--- src/rtl/sdram_load_packer.sv ---
// rtl/sdram_load_packer.sv - packs a byte stream into 16-bit SDRAM write requests
// Byte merging into words is enabled by defining SDRAM_LOAD_PACKER_MERGE_EN.
module sdram_load_packer #(
  parameter int DEPTH = 4
) (
  input  logic        clk,
  input  logic        reset_n,
  input  logic        in_wr,
  input  logic [25:0] in_addr,
  input  logic [7:0]  in_data,
  output logic        in_ready,
  input  logic        flush,
  output logic        idle,
  output logic        overflow,
  output logic [25:0] sd_addr,
  output logic [15:0] sd_din,
  output logic [1:0]  sd_be,
  output logic        sd_rnw,
  output logic        sd_req,
  input  logic        sd_ready
);
  localparam int AW = $clog2(DEPTH);
  localparam logic [AW:0] FULL_CNT = (AW+1)'(DEPTH);

  typedef enum logic [1:0] {S_IDLE, S_REQ, S_GAP} state_t;
  state_t state, state_nxt;

  logic [24:0]   fifo_addr [DEPTH];
  logic [15:0]   fifo_data [DEPTH];
  logic [1:0]    fifo_be   [DEPTH];
  logic [AW-1:0] wr_ptr, rd_ptr;
  logic [AW:0]   count;

  logic        full, push, pop, accept, lane;
  logic        flush_pend, flush_go, pend_valid;
  logic [24:0] push_addr;
  logic [15:0] push_data;
  logic [1:0]  push_be;

  assign full     = (count == FULL_CNT);
  assign in_ready = !full;
  assign accept   = in_wr && in_ready;
  assign lane     = in_addr[0];
  assign pop      = (state == S_REQ) && sd_ready;

`ifdef SDRAM_LOAD_PACKER_MERGE_EN
  logic [24:0] pend_addr;
  logic [15:0] pend_data;
  logic [1:0]  pend_be;
  logic        merge, auto_push;

  assign merge     = accept && pend_valid && (pend_addr == in_addr[25:1]) && !pend_be[lane];
  assign auto_push = !accept && pend_valid && (pend_be == 2'b11) && !full;
  // A flush holding a valid word must wait for FIFO space before it retires.
  assign flush_go  = flush_pend && !in_wr && !(pend_valid && full);
  assign push      = (accept && !merge && pend_valid) || auto_push || (flush_go && pend_valid);
  assign push_addr = pend_addr;
  assign push_data = pend_data;
  assign push_be   = pend_be;

  always_ff @(posedge clk or negedge reset_n) begin
    if (!reset_n) begin
      pend_valid <= 1'b0;
      pend_addr  <= '0;
      pend_data  <= '0;
      pend_be    <= '0;
    end else if (accept) begin
      if (merge) begin
        if (lane) pend_data[15:8] <= in_data;
        else      pend_data[7:0]  <= in_data;
        pend_be <= pend_be | (lane ? 2'b10 : 2'b01);
      end else begin
        pend_valid <= 1'b1;
        pend_addr  <= in_addr[25:1];
        pend_data  <= lane ? {in_data, 8'h00} : {8'h00, in_data};
        pend_be    <= lane ? 2'b10 : 2'b01;
      end
    end else if (auto_push || flush_go) begin
      pend_valid <= 1'b0;
    end
  end
`else
  assign pend_valid = 1'b0;
  assign flush_go   = flush_pend && !in_wr;
  assign push       = accept;
  assign push_addr  = in_addr[25:1];
  assign push_data  = lane ? {in_data, 8'h00} : {8'h00, in_data};
  assign push_be    = lane ? 2'b10 : 2'b01;
`endif

  always_ff @(posedge clk or negedge reset_n) begin
    if (!reset_n) begin
      flush_pend <= 1'b0;
      overflow   <= 1'b0;
    end else begin
      flush_pend <= flush || (flush_pend && !flush_go);
      overflow   <= overflow || (in_wr && !in_ready);
    end
  end

  always_ff @(posedge clk) begin
    if (push) begin
      fifo_addr[wr_ptr] <= push_addr;
      fifo_data[wr_ptr] <= push_data;
      fifo_be[wr_ptr]   <= push_be;
    end
  end

  always_ff @(posedge clk or negedge reset_n) begin
    if (!reset_n) begin
      wr_ptr <= '0;
      rd_ptr <= '0;
      count  <= '0;
    end else begin
      if (push) wr_ptr <= wr_ptr + AW'(1);
      if (pop)  rd_ptr <= rd_ptr + AW'(1);
      if (push && !pop)      count <= count + (AW+1)'(1);
      else if (pop && !push) count <= count - (AW+1)'(1);
    end
  end

  always_ff @(posedge clk or negedge reset_n) begin
    if (!reset_n) state <= S_IDLE;
    else          state <= state_nxt;
  end

  always_comb begin
    state_nxt = state;
    case (state)
      S_IDLE:  if (count != '0) state_nxt = S_REQ;
      S_REQ:   if (sd_ready) state_nxt = S_GAP;
      S_GAP:   state_nxt = S_IDLE;
      default: state_nxt = S_IDLE;
    endcase
  end

  // The head entry cannot change while in S_REQ, so the request fields stay stable.
  always_comb begin
    sd_req  = 1'b0;
    sd_addr = '0;
    sd_din  = '0;
    sd_be   = '0;
    if (state == S_REQ) begin
      sd_req  = 1'b1;
      sd_addr = {1'b0, fifo_addr[rd_ptr]};
      sd_din  = fifo_data[rd_ptr];
      sd_be   = fifo_be[rd_ptr];
    end
  end

  assign sd_rnw = 1'b0;
  assign idle   = !pend_valid && (count == '0) && (state == S_IDLE) && !flush_pend;

endmodule

--- config.mk ---
export PLATFORM = ihp-sg13g2
export DESIGN_NAME = sdram_load_packer
export DESIGN_NICKNAME = d
export VERILOG_FILES = /design/src/rtl/sdram_load_packer.sv
export SDC_FILE = /design/constraint.sdc
export NUM_CORES = 1
export LEC_CHECK = 0
export BUFFER_PORTS_ARGS = -buffer_cell sg13g2_buf_2
export CORE_MARGIN = 17
export CORE_UTILIZATION = 63
export CTS_CLUSTER_DIAMETER = 60
export DETAILED_ROUTE_END_ITERATION = 10
export GPL_ROUTABILITY_DRIVEN = 0
export GPL_TIMING_DRIVEN = 0
export PLACE_DENSITY = 0.88
export SYNTH_ARGS = -nofsm -noshare
export SYNTH_HDL_FRONTEND = slang
export SYNTH_SLANG_ARGS = --single-unit
--- constraint.sdc ---
create_clock -name clk -period 4 [get_ports clk]
set_input_delay 1.2 -clock clk [delete_from_list [all_inputs] [get_ports clk]]
set_output_delay 1.2 -clock clk [all_outputs]
set_load 0.02 [all_outputs]
--- ihp-sg13g2_excerpts/config.mk ---
# Some lines of ihp-sg13g2/config.mk
# A value set with ?= is a default, which the design's own settings replace.
export DONT_USE_CELLS += \
sg13g2_lgcp_1 \
sg13g2_sighold \
sg13g2_slgcp_1 \
sg13g2_dfrbp_2
export CORE_MARGIN ?= 17.5
export PLACE_DENSITY ?= 0.65
export MIN_ROUTING_LAYER    ?= Metal2
export MAX_ROUTING_LAYER    ?= Metal5
--- ihp-sg13g2_excerpts/tech.lef ---
# Some lines of ihp-sg13g2/lef/sg13g2_tech.lef
LAYER Metal1
  TYPE ROUTING ;
  DIRECTION HORIZONTAL ;
  PITCH 0.42 ;
  WIDTH 0.16 ;
END Metal1
LAYER Metal2
  TYPE ROUTING ;
  DIRECTION VERTICAL ;
  PITCH 0.48 ;
  WIDTH 0.20 ;
END Metal2
LAYER Metal3
  TYPE ROUTING ;
  DIRECTION HORIZONTAL ;
  PITCH 0.42 ;
  WIDTH 0.20 ;
END Metal3
LAYER Metal4
  TYPE ROUTING ;
  DIRECTION VERTICAL ;
  PITCH 0.48 ;
  WIDTH 0.20 ;
END Metal4
LAYER Metal5
  TYPE ROUTING ;
  DIRECTION HORIZONTAL ;
  PITCH 0.42 ;
  WIDTH 0.20 ;
END Metal5
# Some lines of ihp-sg13g2/lef/sg13g2_stdcell.lef
SITE CoreSite
  CLASS CORE ;
  SIZE 0.48 BY 3.78 ;
END CoreSite
--- ihp-sg13g2_excerpts/setRC.tcl ---
# Some lines of ihp-sg13g2/setRC.tcl
# kohm/um and pF/um, for estimates until the routed wires are extracted.
set_layer_rc -layer Metal2 -resistance 2.53519E-03 -capacitance 1.69121E-04
set_layer_rc -layer Metal3 -resistance 1.54329E-03 -capacitance 1.82832E-04
set_layer_rc -layer Metal4 -resistance 6.31424E-04 -capacitance 1.66454E-04
set_layer_rc -layer Metal5 -resistance 6.84051E-04 -capacitance 8.57431E-05
set_wire_rc -signal -resistance 2.07259E-03 -capacitance 1.73072E-04
set_wire_rc -clock -resistance 2.48603E-03 -capacitance 1.44812E-04
--- ihp-sg13g2_excerpts/cells.lib ---
/* An excerpt, not the whole library; the values are those that the flow read. It holds, for a
   selection of cell families, the type with the most total area after synthesis (run 1). Some cells
   of the worst setup path after layout (run 1) are included. Delay tables are given for some arcs
   of that path, cut to the rows and columns near its slews and loads. Where several tables fit an
   arc's edges, the slowest sets its delay; tables that set no delay on this path are left out.
   Further tables are examples, with their first few index points only. Other cells, attributes and
   tables are omitted. */
/* ihp-sg13g2/lib/sg13g2_stdcell_typ_1p20V_25C.lib */
library (sg13g2_stdcell_typ_1p20V_25C) {
  delay_model : table_lookup;
  capacitive_load_unit (1,pf);
  leakage_power_unit : "1pW";
  time_unit : "1ns";
  voltage_unit : "1V";
  input_threshold_pct_fall : 50;
  input_threshold_pct_rise : 50;
  nom_temperature : 25;
  nom_voltage : 1.2;
  output_threshold_pct_fall : 50;
  output_threshold_pct_rise : 50;
  slew_lower_threshold_pct_fall : 20;
  slew_lower_threshold_pct_rise : 20;
  slew_upper_threshold_pct_fall : 80;
  slew_upper_threshold_pct_rise : 80;
  operating_conditions (sg13g2_stdcell_typ_1p20V_25C) {
    process : 1;
    temperature : 25;
    voltage : 1.2;
  }
  lu_table_template (TIMING_DELAY_7x7ds1) {
    variable_1 : input_net_transition;
    variable_2 : total_output_net_capacitance;
  }
  power_lut_template (passive_POWER_7x1ds1) {
    variable_1 : input_transition_time;
  }
  cell (sg13g2_and2_1) {
    area : 9.072;
    cell_leakage_power : 137.61;
    pin (X) {
      direction : "output";
      function : "(A*B)";
      timing () {
        related_pin : "B";
        timing_sense : positive_unate;
        timing_type : combinational;
        cell_fall (TIMING_DELAY_7x7ds1) {
          index_1 ("0.0186, 0.0966");
          index_2 ("0.001, 0.0234");
          values ( \
            "0.0614448, 0.117965", \
            "0.0973659, 0.155017" \
          );
        }
      }
    }
    pin (A) {
      direction : "input";
      capacitance : 0.00254256;
    }
    pin (B) {
      direction : "input";
      capacitance : 0.00253612;
    }
  }
  cell (sg13g2_buf_1) {
    area : 7.2576;
    pin (X) {
      direction : "output";
      function : "A";
      timing () {
        related_pin : "A";
        timing_sense : positive_unate;
        timing_type : combinational;
        cell_rise (TIMING_DELAY_7x7ds1) {
          index_1 ("0.0186, 0.0966");
          index_2 ("0.0648, 0.108, 0.18, 0.3");
          values ( \
            "0.230819, 0.350969, 0.551218, 0.884669", \
            "0.26469, 0.385024, 0.585176, 0.91895" \
          );
        }
      }
    }
    pin (A) {
      direction : "input";
      capacitance : 0.00226339;
    }
  }
  cell (sg13g2_buf_16) {
    area : 45.36;
    cell_leakage_power : 1385.39;
    pin (X) {
      direction : "output";
      function : "A";
    }
    pin (A) {
      direction : "input";
      capacitance : 0.0170499;
    }
  }
  cell (sg13g2_buf_2) {
    area : 9.072;
    pin (X) {
      direction : "output";
      function : "A";
      timing () {
        related_pin : "A";
        timing_sense : positive_unate;
        timing_type : combinational;
        cell_rise (TIMING_DELAY_7x7ds1) {
          index_1 ("0.0186, 0.0966, 0.174, 0.3294");
          index_2 ("0.001, 0.0468, 0.078");
          values ( \
            "0.0560683, 0.126202, 0.169967", \
            "0.0935084, 0.164723, 0.20844", \
            "0.117733, 0.190429, 0.234213", \
            "0.152792, 0.229717, 0.272788" \
          );
        }
        cell_fall (TIMING_DELAY_7x7ds1) {
          index_1 ("0.0186, 0.0966, 0.174");
          index_2 ("0.001, 0.0468");
          values ( \
            "0.0610477, 0.122568", \
            "0.0973287, 0.160149", \
            "0.121182, 0.185907" \
          );
        }
      }
    }
    pin (A) {
      direction : "input";
      capacitance : 0.00261926;
    }
  }
  cell (sg13g2_dfrbpq_1) {
    area : 48.9888;
    cell_leakage_power : 510.516;
    pin (Q) {
      direction : "output";
      function : "IQ";
      timing () {
        related_pin : "CLK";
        timing_sense : non_unate;
        timing_type : rising_edge;
        cell_rise (TIMING_DELAY_7x7ds1) {
          index_1 ("0.0186, 0.0966, 0.174");
          index_2 ("0.001, 0.0234");
          values ( \
            "0.156312, 0.221556", \
            "0.193883, 0.259702", \
            "0.219552, 0.28525" \
          );
        }
      }
    }
    pin (CLK) {
      direction : "input";
      capacitance : 0.00276968;
      internal_power () {
        rise_power (passive_POWER_7x1ds1) {
          index_1 ("0.0186, 0.0966, 0.174");
          values ( \
            "0.0110468, 0.0106605, 0.0106869" \
          );
        }
      }
    }
    pin (D) {
      direction : "input";
      capacitance : 0.00141962;
    }
    pin (RESET_B) {
      direction : "input";
      capacitance : 0.00508666;
    }
    ff (IQ,IQN) {
      clear : "RESET_B'";
      clocked_on : "CLK";
      next_state : "D";
    }
  }
  cell (sg13g2_mux2_1) {
    area : 18.144;
    cell_leakage_power : 246.339;
    pin (X) {
      direction : "output";
      function : "(!S*A0)+(S*A1)";
    }
    pin (A0) {
      direction : "input";
      capacitance : 0.00278055;
    }
    pin (A1) {
      direction : "input";
      capacitance : 0.00288461;
    }
    pin (S) {
      direction : "input";
      capacitance : 0.00505031;
    }
  }
  cell (sg13g2_mux4_1) {
    area : 38.1024;
    pin (X) {
      direction : "output";
      function : "(A0*(!S0*!S1))+(A1*(S0*!S1))+(A2*(!S0*S1))+(A3*(S0*S1))";
      timing () {
        related_pin : "S0";
        timing_sense : negative_unate;
        timing_type : combinational;
        when : "(A2 * !A3 * S1)";
        cell_fall (TIMING_DELAY_7x7ds1) {
          index_1 ("0.3294, 0.6408");
          index_2 ("0.001, 0.0234");
          values ( \
            "0.296848, 0.377372", \
            "0.352369, 0.433161" \
          );
        }
      }
    }
    pin (A0) {
      direction : "input";
      capacitance : 0.0027824;
    }
    pin (A1) {
      direction : "input";
      capacitance : 0.00275974;
    }
    pin (A2) {
      direction : "input";
      capacitance : 0.00278105;
    }
    pin (A3) {
      direction : "input";
      capacitance : 0.00284281;
    }
    pin (S0) {
      direction : "input";
      capacitance : 0.00824878;
    }
    pin (S1) {
      direction : "input";
      capacitance : 0.00501805;
    }
  }
  cell (sg13g2_nor2b_1) {
    area : 9.072;
    cell_leakage_power : 130.258;
    pin (Y) {
      direction : "output";
      function : "!(A+!B_N)";
    }
    pin (A) {
      direction : "input";
      capacitance : 0.00292348;
    }
    pin (B_N) {
      direction : "input";
      capacitance : 0.00226593;
    }
  }
}
# [Word level (Yosys, flattened, before mapping)]
# Memory sizes are Yosys's and may differ from the RTL's.
# Cells that the tools add are included.
# Widths: inputs -> output; s select.
[word_totals] ff_bits=11 ramBits=172 in_bits=39 elab_cells=52 memories=3
[mem_list] name="fifo_addr" words=4 width=25 rd=1 rd_ports_with_merged_regs=0 write_ports=1 line="28" source="logic [24:0] fifo_addr [DEPTH];"
[mem_list] name="fifo_data" words=4 width=16 rd=1 rd_ports_with_merged_regs=0 write_ports=1 line="29" source="logic [15:0] fifo_data [DEPTH];"
[mem_list] name="fifo_be" words=4 width=2 rd=1 rd_ports_with_merged_regs=0 write_ports=1 line="30" source="logic [1:0] fifo_be [DEPTH];"
[classes] n_addsub=4 n_eq_ne=4 n_mux=13 reduce_logical=22
[ops] cell="$mux 16" count=2
[ops] cell="$mux 25" count=1
[ops] cell="$logic_and 1x1->1" count=9
[ops] cell="$mux 2" count=4
[ops] cell="$logic_not 1->1" count=6
[ops] cell="$mux 3" count=2
[ops] cell="$add 2x1->2 const B" count=2
[ops] cell="$ne 2x2->1 const B" count=2
[ops] cell="$pmux 2 s2" count=1
[ops] cell="$add 3x1->3 const B" count=1
[ops] cell="$eq 3x3->1 const B" count=1
[ops] cell="$logic_not 3->1" count=1
[ops] cell="$mux 1" count=3
[ops] cell="$reduce_bool 3->1" count=1
[ops] cell="$sub 3x1->3 const B" count=1
[ops] cell="$eq 2x1->1 const B" count=1
[ops] cell="$logic_not 2->1" count=1
[ops] cell="$logic_or 1x1->1" count=2
[ops] cell="$reduce_and 2->1" count=1
[ops] cell="$reduce_bool 2->1" count=1

# [Logic depth before layout (Yosys ltp)]
# Gate-level depths: netlist (run 1).
[depth] ltp_word=7 depth_mapped=7 depth_no_buf=4

# [Worst setup path after synthesis (run 1)]
# OpenSTA, ideal clock, no wires.
[synth_path] path_type="reg2out" from="register rd_ptr[0]" to="output port sd_addr[10]" t_arrival_ns=0.940 required_time_ns=2.800 path_slack_ns=1.860 path_stages_with_launch=5 path_buffers=2 path_cell_list="dfrbpq_1 buf_2 buf_2 mux4_1 and2_1"
[synth_between] elab_chain_len=2
[synth_rtl] item="start: declaration" line="31" source="logic [AW-1:0] wr_ptr, rd_ptr;"
[synth_rtl] item="start signal: assignment" line="116" source="if (pop) rd_ptr <= rd_ptr + AW'(1);"
[synth_rtl] item="$mem_v2 4x25"
[synth_rtl] item="$mux 25" line="143" source="if (state == S_REQ) begin"
[synth_rtl] item="end: declaration" line="15" source="output logic [25:0] sd_addr,"
# No other way between the ends.

# [Final worst setup path (run 1)]
[layout_path] from="register rd_ptr[0]" to="output port sd_addr[2]"
# The elaborated chain is that of the path after synthesis.

# [Use of the excerpt's cells after synthesis (run 1)]
[synth_cell_usage] cell="dfrbpq_1" count=183 area_um2=8965.0
[synth_cell_usage] cell="mux2_1" count=169 area_um2=3066.3
[synth_cell_usage] cell="mux4_1" count=43 area_um2=1638.4
[synth_cell_usage] cell="buf_16" count=13 area_um2=589.7
[synth_cell_usage] cell="and2_1" count=52 area_um2=471.7
[synth_cell_usage] cell="nor2b_1" count=12 area_um2=108.9
[synth_cell_usage] cell="buf_1" count=13 area_um2=94.3
[synth_cell_usage] cell="buf_2" count=5 area_um2=45.4
[synth_cell_usage] cell="types not in the excerpt (23)" count=58 area_um2=740.3
[synth_cell_usage] cell="all cells" count=548 area_um2=15720.0

# [Cell delays on the worst setup path of the routed design (run 1)]
# Extracted parasitics: loads include the wires, and delays are computed at the effective capacitance, not at the whole load.
[layout_launch] path_type="reg2out" launch_clock_arrival_ns=0.3677
[layout_path_arcs] cell="dfrbpq_1" pins="CLK -> Q" edge_in_out="rise -> rise" input_wire_delay_ns=0.0000 input_slew_ns=0.0271 fanout=1 load_pF=0.0032 arc_delay_ns=0.1667
[layout_path_arcs] cell="buf_2" pins="A -> X" edge_in_out="rise -> rise" input_wire_delay_ns=0.0000 input_slew_ns=0.0248 fanout=2 load_pF=0.0189 arc_delay_ns=0.0864
[layout_path_arcs] cell="buf_1" pins="A -> X" edge_in_out="rise -> rise" input_wire_delay_ns=0.0001 input_slew_ns=0.0486 fanout=8 load_pF=0.0759 arc_delay_ns=0.2736
[layout_path_arcs] cell="buf_2" pins="A -> X" edge_in_out="rise -> rise" input_wire_delay_ns=0.0020 input_slew_ns=0.3123 fanout=3 load_pF=0.0326 arc_delay_ns=0.2013
[layout_path_arcs] cell="buf_1" pins="A -> X" edge_in_out="rise -> rise" input_wire_delay_ns=0.0004 input_slew_ns=0.0820 fanout=8 load_pF=0.1127 arc_delay_ns=0.3911
[layout_path_arcs] cell="mux4_1" pins="S0 -> X" edge_in_out="rise -> fall" input_wire_delay_ns=0.0011 input_slew_ns=0.4595 fanout=1 load_pF=0.0112 arc_delay_ns=0.3566
[layout_path_arcs] cell="and2_1" pins="B -> X" edge_in_out="fall -> fall" input_wire_delay_ns=0.0002 input_slew_ns=0.0705 fanout=1 load_pF=0.0038 arc_delay_ns=0.0926
[layout_path_arcs] cell="buf_2" pins="A -> X" edge_in_out="fall -> fall" input_wire_delay_ns=0.0000 input_slew_ns=0.0265 fanout=1 load_pF=0.0220 arc_delay_ns=0.0929
[layout_path_end] t_arrival_ns=2.0330 required_time_ns=2.8000 path_slack_ns=0.7670

==> flow_metrics.env, run 1 <==
export IMPL_drc=0
export IMPL_h_tree_depth=5
export IMPL_clkLatencyLatePin_ns=0.37
export IMPL_ys_types=31
export IMPL_area_delta_synth_final_pct=24.19
export IMPL_hpwl_mm=20.03
export IMPL_hold_viol=0
export IMPL_drv_fanout=1
export IMPL_period_needed_ns=3.233
export IMPL_grt_pass1_vias=5806
export IMPL_grt_use_total_pct=10.24
export IMPL_drtIter0Drc=265
export IMPL_fill_cells=811
export IMPL_crit_top_cell="buf_2"
export IMPL_timing_slew_headroom_pct=81.51
export IMPL_p_leak_nw=488.5
export IMPL_yosys_area_top_type_share_pct=57.03
export IMPL_globalRouteOverflowTotal=0
export IMPL_synth_seq_cells=183
export IMPL_drt_antenna_violating_nets=0
export IMPL_hold_buffers=0
export IMPL_fin_nets=927
export IMPL_yosysMostFrequentCell="dfrbpq_1"
export IMPL_synthCells=548
export IMPL_std_cell_rows=41
export IMPL_irDropWorstVdd_uv=4803
export IMPL_dr_pass1_iters=4
export IMPL_cts_buffers=49
export IMPL_ios=88
export IMPL_die_h_um=192.0
export IMPL_die_area_um2=36850
export IMPL_synth_area_um2=15720
export IMPL_holdWs_ns=0.2801
export IMPL_initial_core_util_pct=64.43
export IMPL_port_buffers=84
export IMPL_cp_start_kind="flip-flop"
export IMPL_root_buffer="buf_8"
export IMPL_critPathSlowestCell="buf_1"
export IMPL_timing_fmax_ghz=0.3093
export IMPL_outcome="complete, but fails checks"
export IMPL_cts_clk_slew_worst_paths_ns=0.03
export IMPL_cts_resized=0
export IMPL_rsz0062_at_grt="no"
export IMPL_holdCritPathClass="flip-flop to flip-flop"
export IMPL_antenna_cells=0
export IMPL_setup_violations=0
export IMPL_cp_end_kind="primary output"
export IMPL_power_density_nw_per_um2=434.7
export IMPL_cts_tree="built"
export IMPL_grt_first_pass_wirelength_mm=42.45
export IMPL_drv_slew=0
export IMPL_cp_arrival_ns=2.03
export IMPL_dieWidth_um=192.0
export IMPL_ys_seq_area_share_pct=57.03
export IMPL_synth_area_top_cells="dfrbpq_1 (57%), mux2_1 (20%), mux4_1 (10%)"
export IMPL_skew_ns=0.005163
export IMPL_synth_avg_cell_area_um2=28.69
export IMPL_drive_gt1_share_pct=18.77
export IMPL_yosysTopAreaCell="dfrbpq_1"
export IMPL_cpPeakStageDelay_ns=0.39
export IMPL_postCtsSetupBuffers=0
export IMPL_min_period_over_period_pct=80.82
export IMPL_crit_type="flip-flop to primary output"
export IMPL_violations="fanout limit"
export IMPL_core_um2=24400
export IMPL_antenna_found_initial=0
export IMPL_crit_chain="buf_2, buf_1, buf_2, buf_1, mux4_1, and2_1, buf_2"
export IMPL_via_count=5135
export IMPL_max_slew_worst_pin_slew_ns=0.4637
export IMPL_grt_max_degree=17
export IMPL_tns_ns=0
export IMPL_numClockSinks=183
export IMPL_maxCapViolations=0
export IMPL_wl_mm=27.50
export IMPL_synth_warnings=1
export IMPL_viasPerCell=5.737
export IMPL_wire_per_inst_um=30.73
export IMPL_clk_path_buf_depth=3
export IMPL_ys_flop_type="dfrbpq_1"
export IMPL_well_tap_count=0
export IMPL_cp_max_fo=8
export IMPL_cp_required_ns=2.80
export IMPL_synth_commonest_cells="dfrbpq_1 (183), mux2_1 (169), and2_1 (52), mux4_1 (43)"
==> per-stage QoR <==
| step | util (%) | area [um2] | power (W) | instances | setup slack (ns) |
|---|---|---|---|---|---|
| floorplan | - | 16970 | 0.006003 | 720 | 1.860 |
| global route | 80.01 | 19520 | 0.008824 | 895 | 0.6223 |
| detailed placement | 73.65 | 17970 | 0.006726 | 837 | 1.145 |
| global placement | 72.67 | 17730 | 0.006552 | 804 | 1.632 |
| finish | 80.01 | 19520 | 0.008486 | 895 | 0.7671 |
| CTS | 80.01 | 19520 | 0.008531 | 895 | 0.7291 |
==> power breakdown <==
group	switching [W]	total, W	internal (W)
clock network	0.000569	0.00176	0.00119
logic	0.00103	0.00264	0.00162
registers	0.000329	0.00408	0.00375
==> worst max-delay path, delay by kind of cell (launching register included) <==
family                 cells  cell delay (ns)
and+or+nand+nor            1             0.09
muxes                      1             0.36
buffers and inverters      5             1.04
DFF                        1             0.17
==> flip-flops by register name, indices dropped and copies added, names as in the netlist <==
name / flops
fifo_data: 64
flush_pend: 1
rd_ptr: 2
fifo_be: 8
wr_ptr: 2
fifo_addr: 100
overflow: 1
state: 2
count: 3
==> cells in the final DEF (no fill, tap or decap), drive strengths merged <==
cell type / Yosys / layout
inv: 4 / 13
a21oi: 1 / 1
mux2: 172 / 172
nand2b: 1 / 1
o21ai: 3 / 3
nand3: 3 / 3
dfrbpq: 183 / 183
mux4: 43 / 43
tielo: 1 / 2
xnor2: 4 / 4
nand2: 5 / 5
a21o: 1 / 1
nand4: 1 / 1
tiehi: 1 / 172
and2: 52 / 52
nor2b: 12 / 12
nand3b: 3 / 3
xor2: 2 / 2
nor3: 4 / 4
dlygate4sd2: 2 / 2
buf: 42 / 208
and3: 3 / 3
nor4: 1 / 1
nor2: 4 / 4
==> path summary, 6_finish.rpt <==
| path | from | endpoint | slack, ns | cells after the start |
|---|---|---|---|---|
| max reg2reg | count[0] | fifo_data[3][6] | 2.47 | 8 |
| min | overflow | overflow | 0.28 | 2 |
| min in group asynchronous | reset_n | wr_ptr[1] | 1.05 | 1 |
| max | rd_ptr[0] | sd_addr[2] | 0.77 | 7 |
| min reg2reg | overflow | overflow | 0.28 | 2 |
| max in group asynchronous | reset_n | overflow | 2.64 | 2 |
==> metal layers <==
layer | share of wire, % | wire length [um] | global-route usage (%)
Metal3 | 41 | 11250 | 14.88
Metal2 | 57 | 15730 | 27.32
Metal5 | 0 | 0 | 0
Metal4 | 1.9 | 520 | 0.1209
==> cells by family (layout without fill, tap and decap cells) <==
family	Yosys count	count (layout)	synth area share, %
xor gates and xnor gates	6	6	0.5540
muxes	215	215	30.31
and+or+nand+nor	89	89	5.217
AOI/OAI and AO/OA	5	5	0.3463
buffers and inverters	48	223	6.452
DFF	183	183	57.03
other	2	174	0.09234
==> layout make-up <==
cell class | count | area [um2] | share of cell area [%]
repair buffers | 117 | 1002 | 5.130
clock buffers | 49 | 1504 | 7.704
flip-flops and latches | 183 | 8965 | 45.92
plain buffers | 44 | 990.7 | 5.074
tie cells | 174 | 1263 | 6.468
inverters | 4 | 23.59 | 0.1208
clock inverters | 9 | 48.99 | 0.2509
multi-input cells | 315 | 5726 | 29.33
Note: power is estimated with default switching activity, not from simulation.
==> inputs of run 2 (changes only) <==
CORE_UTILIZATION = 53   (was 63)
PLACE_DENSITY = 0.79   (was 0.88)
clock period = 2.8 ns   (was 4 ns; I/O delays follow)
==> flow_metrics.env, run 2 (synthesis gave the netlist of run 1 again) <==
export IMPL_outcome="complete, but fails checks"
export IMPL_violations="fanout limit"
export IMPL_fill_cells=1266
export IMPL_cts_clk_slew_worst_paths_ns=0.03
export IMPL_comb_power_share_pct=31.1
export IMPL_crit_type="flip-flop to primary output"
export IMPL_cts_resized=4
export IMPL_seq_area_um2=8965
export IMPL_multi_input_area_um2=5726
export IMPL_holdCritPathClass="flip-flop to flip-flop"
export IMPL_grt_max_degree=17
export IMPL_cp_required_ns=1.96
export IMPL_final_common_cell="dfrbpq_1"
export IMPL_clk_path_buf_depth=3
export IMPL_maxCapViolations=0
export IMPL_cts_tree="built"
export IMPL_grt_pass1_vias=5823
export IMPL_via_count=5024
export IMPL_top_regs="fifo_addr: 100 flops, fifo_data: 64 flops, fifo_be: 8 flops"
export IMPL_postCtsSetupBuffers=0
export IMPL_p_leak_nw=772.8
export IMPL_fin_nets=927
export IMPL_regMostFlops="fifo_addr"
export IMPL_ff2ff_setup_slack_ns=1.28
export IMPL_drv_slew=0
export IMPL_highest_layer="Metal5"
export IMPL_cp_end_kind="primary output"
export IMPL_drt_antenna_violating_nets=0
export IMPL_die_area_um2=42530
export IMPL_power_density_nw_per_um2=618.2
export IMPL_post_dp_cell_area_um2=17970
export IMPL_drv_fanout=1
export IMPL_cp_arrival_ns=1.83
export IMPL_grt_use_total_pct=8.603
export IMPL_h_tree_depth=5
export IMPL_p_int_w=0.009372
export IMPL_tns_ns=0
export IMPL_irDropWorstVdd_uv=6317
export IMPL_cp_start_kind="flip-flop"
export IMPL_root_buffer="buf_8"
export IMPL_viasPerCell=5.613
export IMPL_r2r_start="count[0]"
export IMPL_hold_viol=0
export IMPL_well_tap_count=0
export IMPL_worstRegToRegCells=8
export IMPL_hold_depth=2
export IMPL_min_period_over_period_pct=95.24
export IMPL_area_delta_synth_final_pct=24.24
export IMPL_port_buffers=84
export IMPL_rsz0062_at_grt="no"
export IMPL_initial_core_util_pct=53.78
export IMPL_setup_violations=0
export IMPL_layout_common_cells="dfrbpq_1 (183), tiehi (172), mux2_1 (169)"
export IMPL_max_slew_worst_pin_slew_ns=0.3087
export IMPL_hold_buffers=0
export IMPL_p_sw_w=0.002701
export IMPL_timing_fmax_ghz=0.3750
export IMPL_clkLatencyLatePin_ns=0.38
export IMPL_hpwl_mm=20.30
export IMPL_wl_metal4_um=186
export IMPL_largest_reg_flops=100
export IMPL_core_um2=29230
export IMPL_cts_buffers=49
export IMPL_numClockSinks=183
export IMPL_drc=0
export IMPL_std_cell_rows=45
export IMPL_drive_gt1_share_pct=19.22
export IMPL_seqPwrFrac_pct=48.1
export IMPL_drt_metal2_wl_mm=14.90
export IMPL_dr_pass1_iters=4
export IMPL_ios=88
export IMPL_hp_start="overflow"
export IMPL_fin_area_um2=19530
export IMPL_antenna_found_initial=0
export IMPL_drtIter0Drc=194
export IMPL_globalRouteOverflowTotal=0
export IMPL_timing_slew_headroom_pct=87.69
export IMPL_wl_mm=26.82
export IMPL_wl_metal3_mm=11.72
export IMPL_swShare_pct=22.37
export IMPL_wire_per_inst_um=29.96
export IMPL_skew_ns=0.01211
export IMPL_grt_first_pass_wirelength_mm=41.44
export IMPL_period_needed_ns=2.667
export IMPL_die_h_um=206.2
export IMPL_antenna_cells=0
export IMPL_min_to="overflow"
export IMPL_cp_max_fo=8
export IMPL_r2r_end="fifo_data[3][9]"
export IMPL_clkPwrFrac_pct=20.8
export IMPL_dieWidth_um=206.2
==> run 2: cell type report <==
| class | count | area share [%] |
|---|---|---|
| buffer | 44 | 5.072 |
| timing repair buffer | 117 | 5.165 |
| tie | 174 | 6.466 |
| multi-input combinational | 315 | 29.32 |
| clock inverter | 9 | 0.2508 |
| inverter | 4 | 0.1208 |
| clock buffer | 49 | 7.702 |
| sequential | 183 | 45.90 |
==> run 2: critical path, stage by stage, from the launching register on <==
cell and delay (ns):
dfrbpq_1 0.17, buf_2 0.08, buf_1 0.26, buf_2 0.21, buf_2 0.25, mux4_1 0.29
and2_1 0.10, buf_2 0.10
==> run 2: per-layer routing <==
metal	vias up	global-route usage (%)
Metal5	-	0
Metal4	4	0.06262
Metal3	32	13.74
Metal2	2298	21.41
Metal1	2690	-
==> run 2: how the worst max path moves through the flow <==
stage                     startpoint     endpoint  slack [ns]  cells after the start
after floorplan            rd_ptr[0]  sd_addr[10]        1.02                      4
after global placement     rd_ptr[0]    sd_din[7]        0.79                      5
after detailed placement   rd_ptr[0]  sd_addr[10]        0.32                      7
after CTS                  rd_ptr[0]    sd_din[7]        0.09                      7
after global routing       rd_ptr[0]   sd_addr[9]        0.05                      7
final                      rd_ptr[0]    sd_din[7]        0.13                      7
==> run 2: power by group through the flow <==
stage / combinational [W] / clock (W) / sequential [W]
global placement: 0.00363 / 0 / 0.00576
CTS: 0.00381 / 0.00254 / 0.00582
floorplan: 0.00291 / 0 / 0.00566
global route: 0.00402 / 0.00265 / 0.00591
finish: 0.00375 / 0.00251 / 0.00581
detailed placement: 0.00377 / 0 / 0.00585
==> run 2: metrics by stage <==
step | utilization [%] | hold WS, ns | setup WS [ns] | total power, W | cells
finish | 66.82 | 0.2854 | 0.1332 | 0.01207 | 895
global route | 66.82 | 0.3123 | 0.04555 | 0.01257 | 895
CTS | 66.82 | 0.2835 | 0.09031 | 0.01217 | 895
detailed placement | 61.48 | 0.2753 | 0.3181 | 0.009623 | 837
global placement | 60.66 | 0.2712 | 0.7851 | 0.009396 | 804
floorplan | - | 0.2593 | 1.020 | 0.008576 | 720
==> inputs of run 3 (changes only) <==
BUFFER_PORTS_ARGS = -buffer_cell sg13g2_buf_1   (was -buffer_cell sg13g2_buf_2)
CORE_UTILIZATION = 63   (was 53)
PLACE_DENSITY = 0.88   (was 0.79)
clock period = 3.3 ns   (was 2.8 ns; I/O delays follow)
==> flow_metrics.env, run 3 (synthesis gave the netlist of run 1 again) <==
export IMPL_hpwl_mm=20.59
export IMPL_grt_busiest_layer="Metal2"
export IMPL_wire_per_inst_um=31.41
export IMPL_core_um2=24400
export IMPL_cp_start_kind="flip-flop"
export IMPL_cts_tree="built"
export IMPL_crit_type="flip-flop to primary output"
export IMPL_antenna_cells=0
export IMPL_die_h_um=192.0
export IMPL_drive_gt1_share_pct=9.385
export IMPL_port_buffers=84
export IMPL_cts_resized=0
export IMPL_regMostFlops="fifo_addr"
export IMPL_root_buffer="buf_8"
export IMPL_h_tree_depth=5
export IMPL_grt_use_total_pct=10.53
export IMPL_cp_endpoint="sd_addr[7]"
export IMPL_wl_mm=28.11
export IMPL_timing_fmax_ghz=0.3256
export IMPL_area_delta_synth_final_pct=23.22
export IMPL_rsz0062_at_grt="no"
export IMPL_clkPwrFrac_pct=21.0
export IMPL_postCtsSetupBuffers=0
export IMPL_metal4_usage_pct=0
export IMPL_top_regs="fifo_addr: 100 flops, fifo_data: 64 flops, fifo_be: 8 flops"
export IMPL_grt_use_metal2_pct=28.33
export IMPL_dr_pass1_iters=4
export IMPL_period_needed_ns=3.071
export IMPL_critPathSlowestCell="buf_1"
export IMPL_tns_ns=0
export IMPL_well_tap_count=0
export IMPL_cts_buffers=49
export IMPL_dieWidth_um=192.0
export IMPL_cpPeakStageDelay_ns=0.40
export IMPL_grt_pass1_vias=5891
export IMPL_seqPwrFrac_pct=48.4
export IMPL_clk_path_buf_depth=3
export IMPL_hold_buffers=0
export IMPL_drtIter0Drc=259
export IMPL_p_sw_w=0.002352
export IMPL_p_total_w=0.01024
export IMPL_post_route_util_pct=79.39
export IMPL_initial_core_util_pct=64.43
export IMPL_largest_reg_flops=100
export IMPL_antenna_found_initial=0
export IMPL_cp_arrival_ns=2.08
export IMPL_layout_common_cells="dfrbpq_1 (183), tiehi (172), mux2_1 (169)"
export IMPL_swShare_pct=22.98
export IMPL_fin_nets=927
export IMPL_grt_first_pass_wirelength_mm=43.41
export IMPL_p_leak_nw=493.5
export IMPL_die_area_um2=36850
export IMPL_cp_required_ns=2.31
export IMPL_min_period_over_period_pct=93.06
export IMPL_std_cell_rows=41
export IMPL_drc=0
export IMPL_crit_top_cell="buf_1"
export IMPL_numClockSinks=183
export IMPL_viasPerCell=5.845
export IMPL_setup_violations=0
export IMPL_outcome="complete, but fails checks"
export IMPL_ff2ff_setup_slack_ns=1.79
export IMPL_ios=88
export IMPL_crit_chain="buf_2, buf_1, buf_2, buf_1, mux4_1, and2_1, buf_1"
export IMPL_drt_antenna_violating_nets=0
export IMPL_r2r_start="count[0]"
export IMPL_grt_util_metal3_pct=15.24
export IMPL_max_slew_worst_pin_slew_ns=0.4681
export IMPL_power_density_nw_per_um2=528.5
export IMPL_comb_power_share_pct=30.6
export IMPL_holdCritPathClass="flip-flop to flip-flop"
export IMPL_maxCapViolations=0
export IMPL_p_int_w=0.007884
export IMPL_cts_clk_slew_worst_paths_ns=0.03
export IMPL_drv_fanout=1
export IMPL_via_count=5231
export IMPL_clkLatencyLatePin_ns=0.37
export IMPL_globalRouteOverflowTotal=0
export IMPL_r2r_end="fifo_addr[3][17]"
export IMPL_timing_slew_headroom_pct=81.33
export IMPL_worstRegToRegCells=8
export IMPL_violations="fanout limit"
export IMPL_grt_max_degree=17
export IMPL_drv_slew=0
export IMPL_hold_depth=1
export IMPL_worstSetupStartpoint="rd_ptr[0]"
export IMPL_final_common_cell="dfrbpq_1"
export IMPL_cp_max_fo=8
export IMPL_skew_ns=0.008311
export IMPL_irDropWorstVdd_uv=3544
export IMPL_cp_end_kind="primary output"
export IMPL_hold_viol=0
run 3: worst min-delay path by stage:
| stage | from | endpoint |
|---|---|---|
| global placement | state[1] | state[0] |
| CTS | state[1] | state[0] |
| floorplan | state[1] | state[0] |
| detailed placement | state[1] | state[0] |
| global route | state[1] | state[0] |
| finish | state[1] | state[0] |
run 3: cell type report:
class                   instances  area, um2
flip-flops and latches        183       8965
tie cells                     174       1263
inverters                       4      23.59
fillers                       823       5030
clock buffers                  49       1504
plain buffers                  44      990.7
multi-input cells             315       5726
repair buffers                117      849.1
clock inverters                 9      48.99
run 3: metrics by stage:
stage | instances | instance area, um2 | worst slack, ns | hold WS, ns
floorplan | 720 | 16970 | 1.370 | 0.2593
global placement | 804 | 17580 | 1.120 | 0.2666
detailed placement | 837 | 17820 | 0.6352 | 0.2759
CTS | 895 | 19370 | 0.2042 | 0.2855
global route | 895 | 19370 | 0.1036 | 0.2994
finish | 895 | 19370 | 0.2289 | 0.2852
run 3: layer usage:
layer   wire (um)  vias to the layer above
Metal1          -                     2701
Metal2      16210                     2444
Metal3      11360                       86
Metal4        544                        0
Metal5          0                        -
run 3: worst max-delay path, delay by kind of cell (launching register included):
family	cells	cell delay, ns
DFF	1	0.17
and+or+nand+nor	1	0.09
buffers and inverters	5	1.08
muxes	1	0.36
run 3: power groups by stage:
stage                     registers (W)  clock network (W)  logic (W)
after floorplan                 0.00480                  0    0.00247
after global placement          0.00489                  0    0.00298
after detailed placement        0.00497                  0    0.00312
after CTS                       0.00496            0.00216    0.00316
after global routing            0.00503            0.00226    0.00336
final                           0.00496            0.00215    0.00313
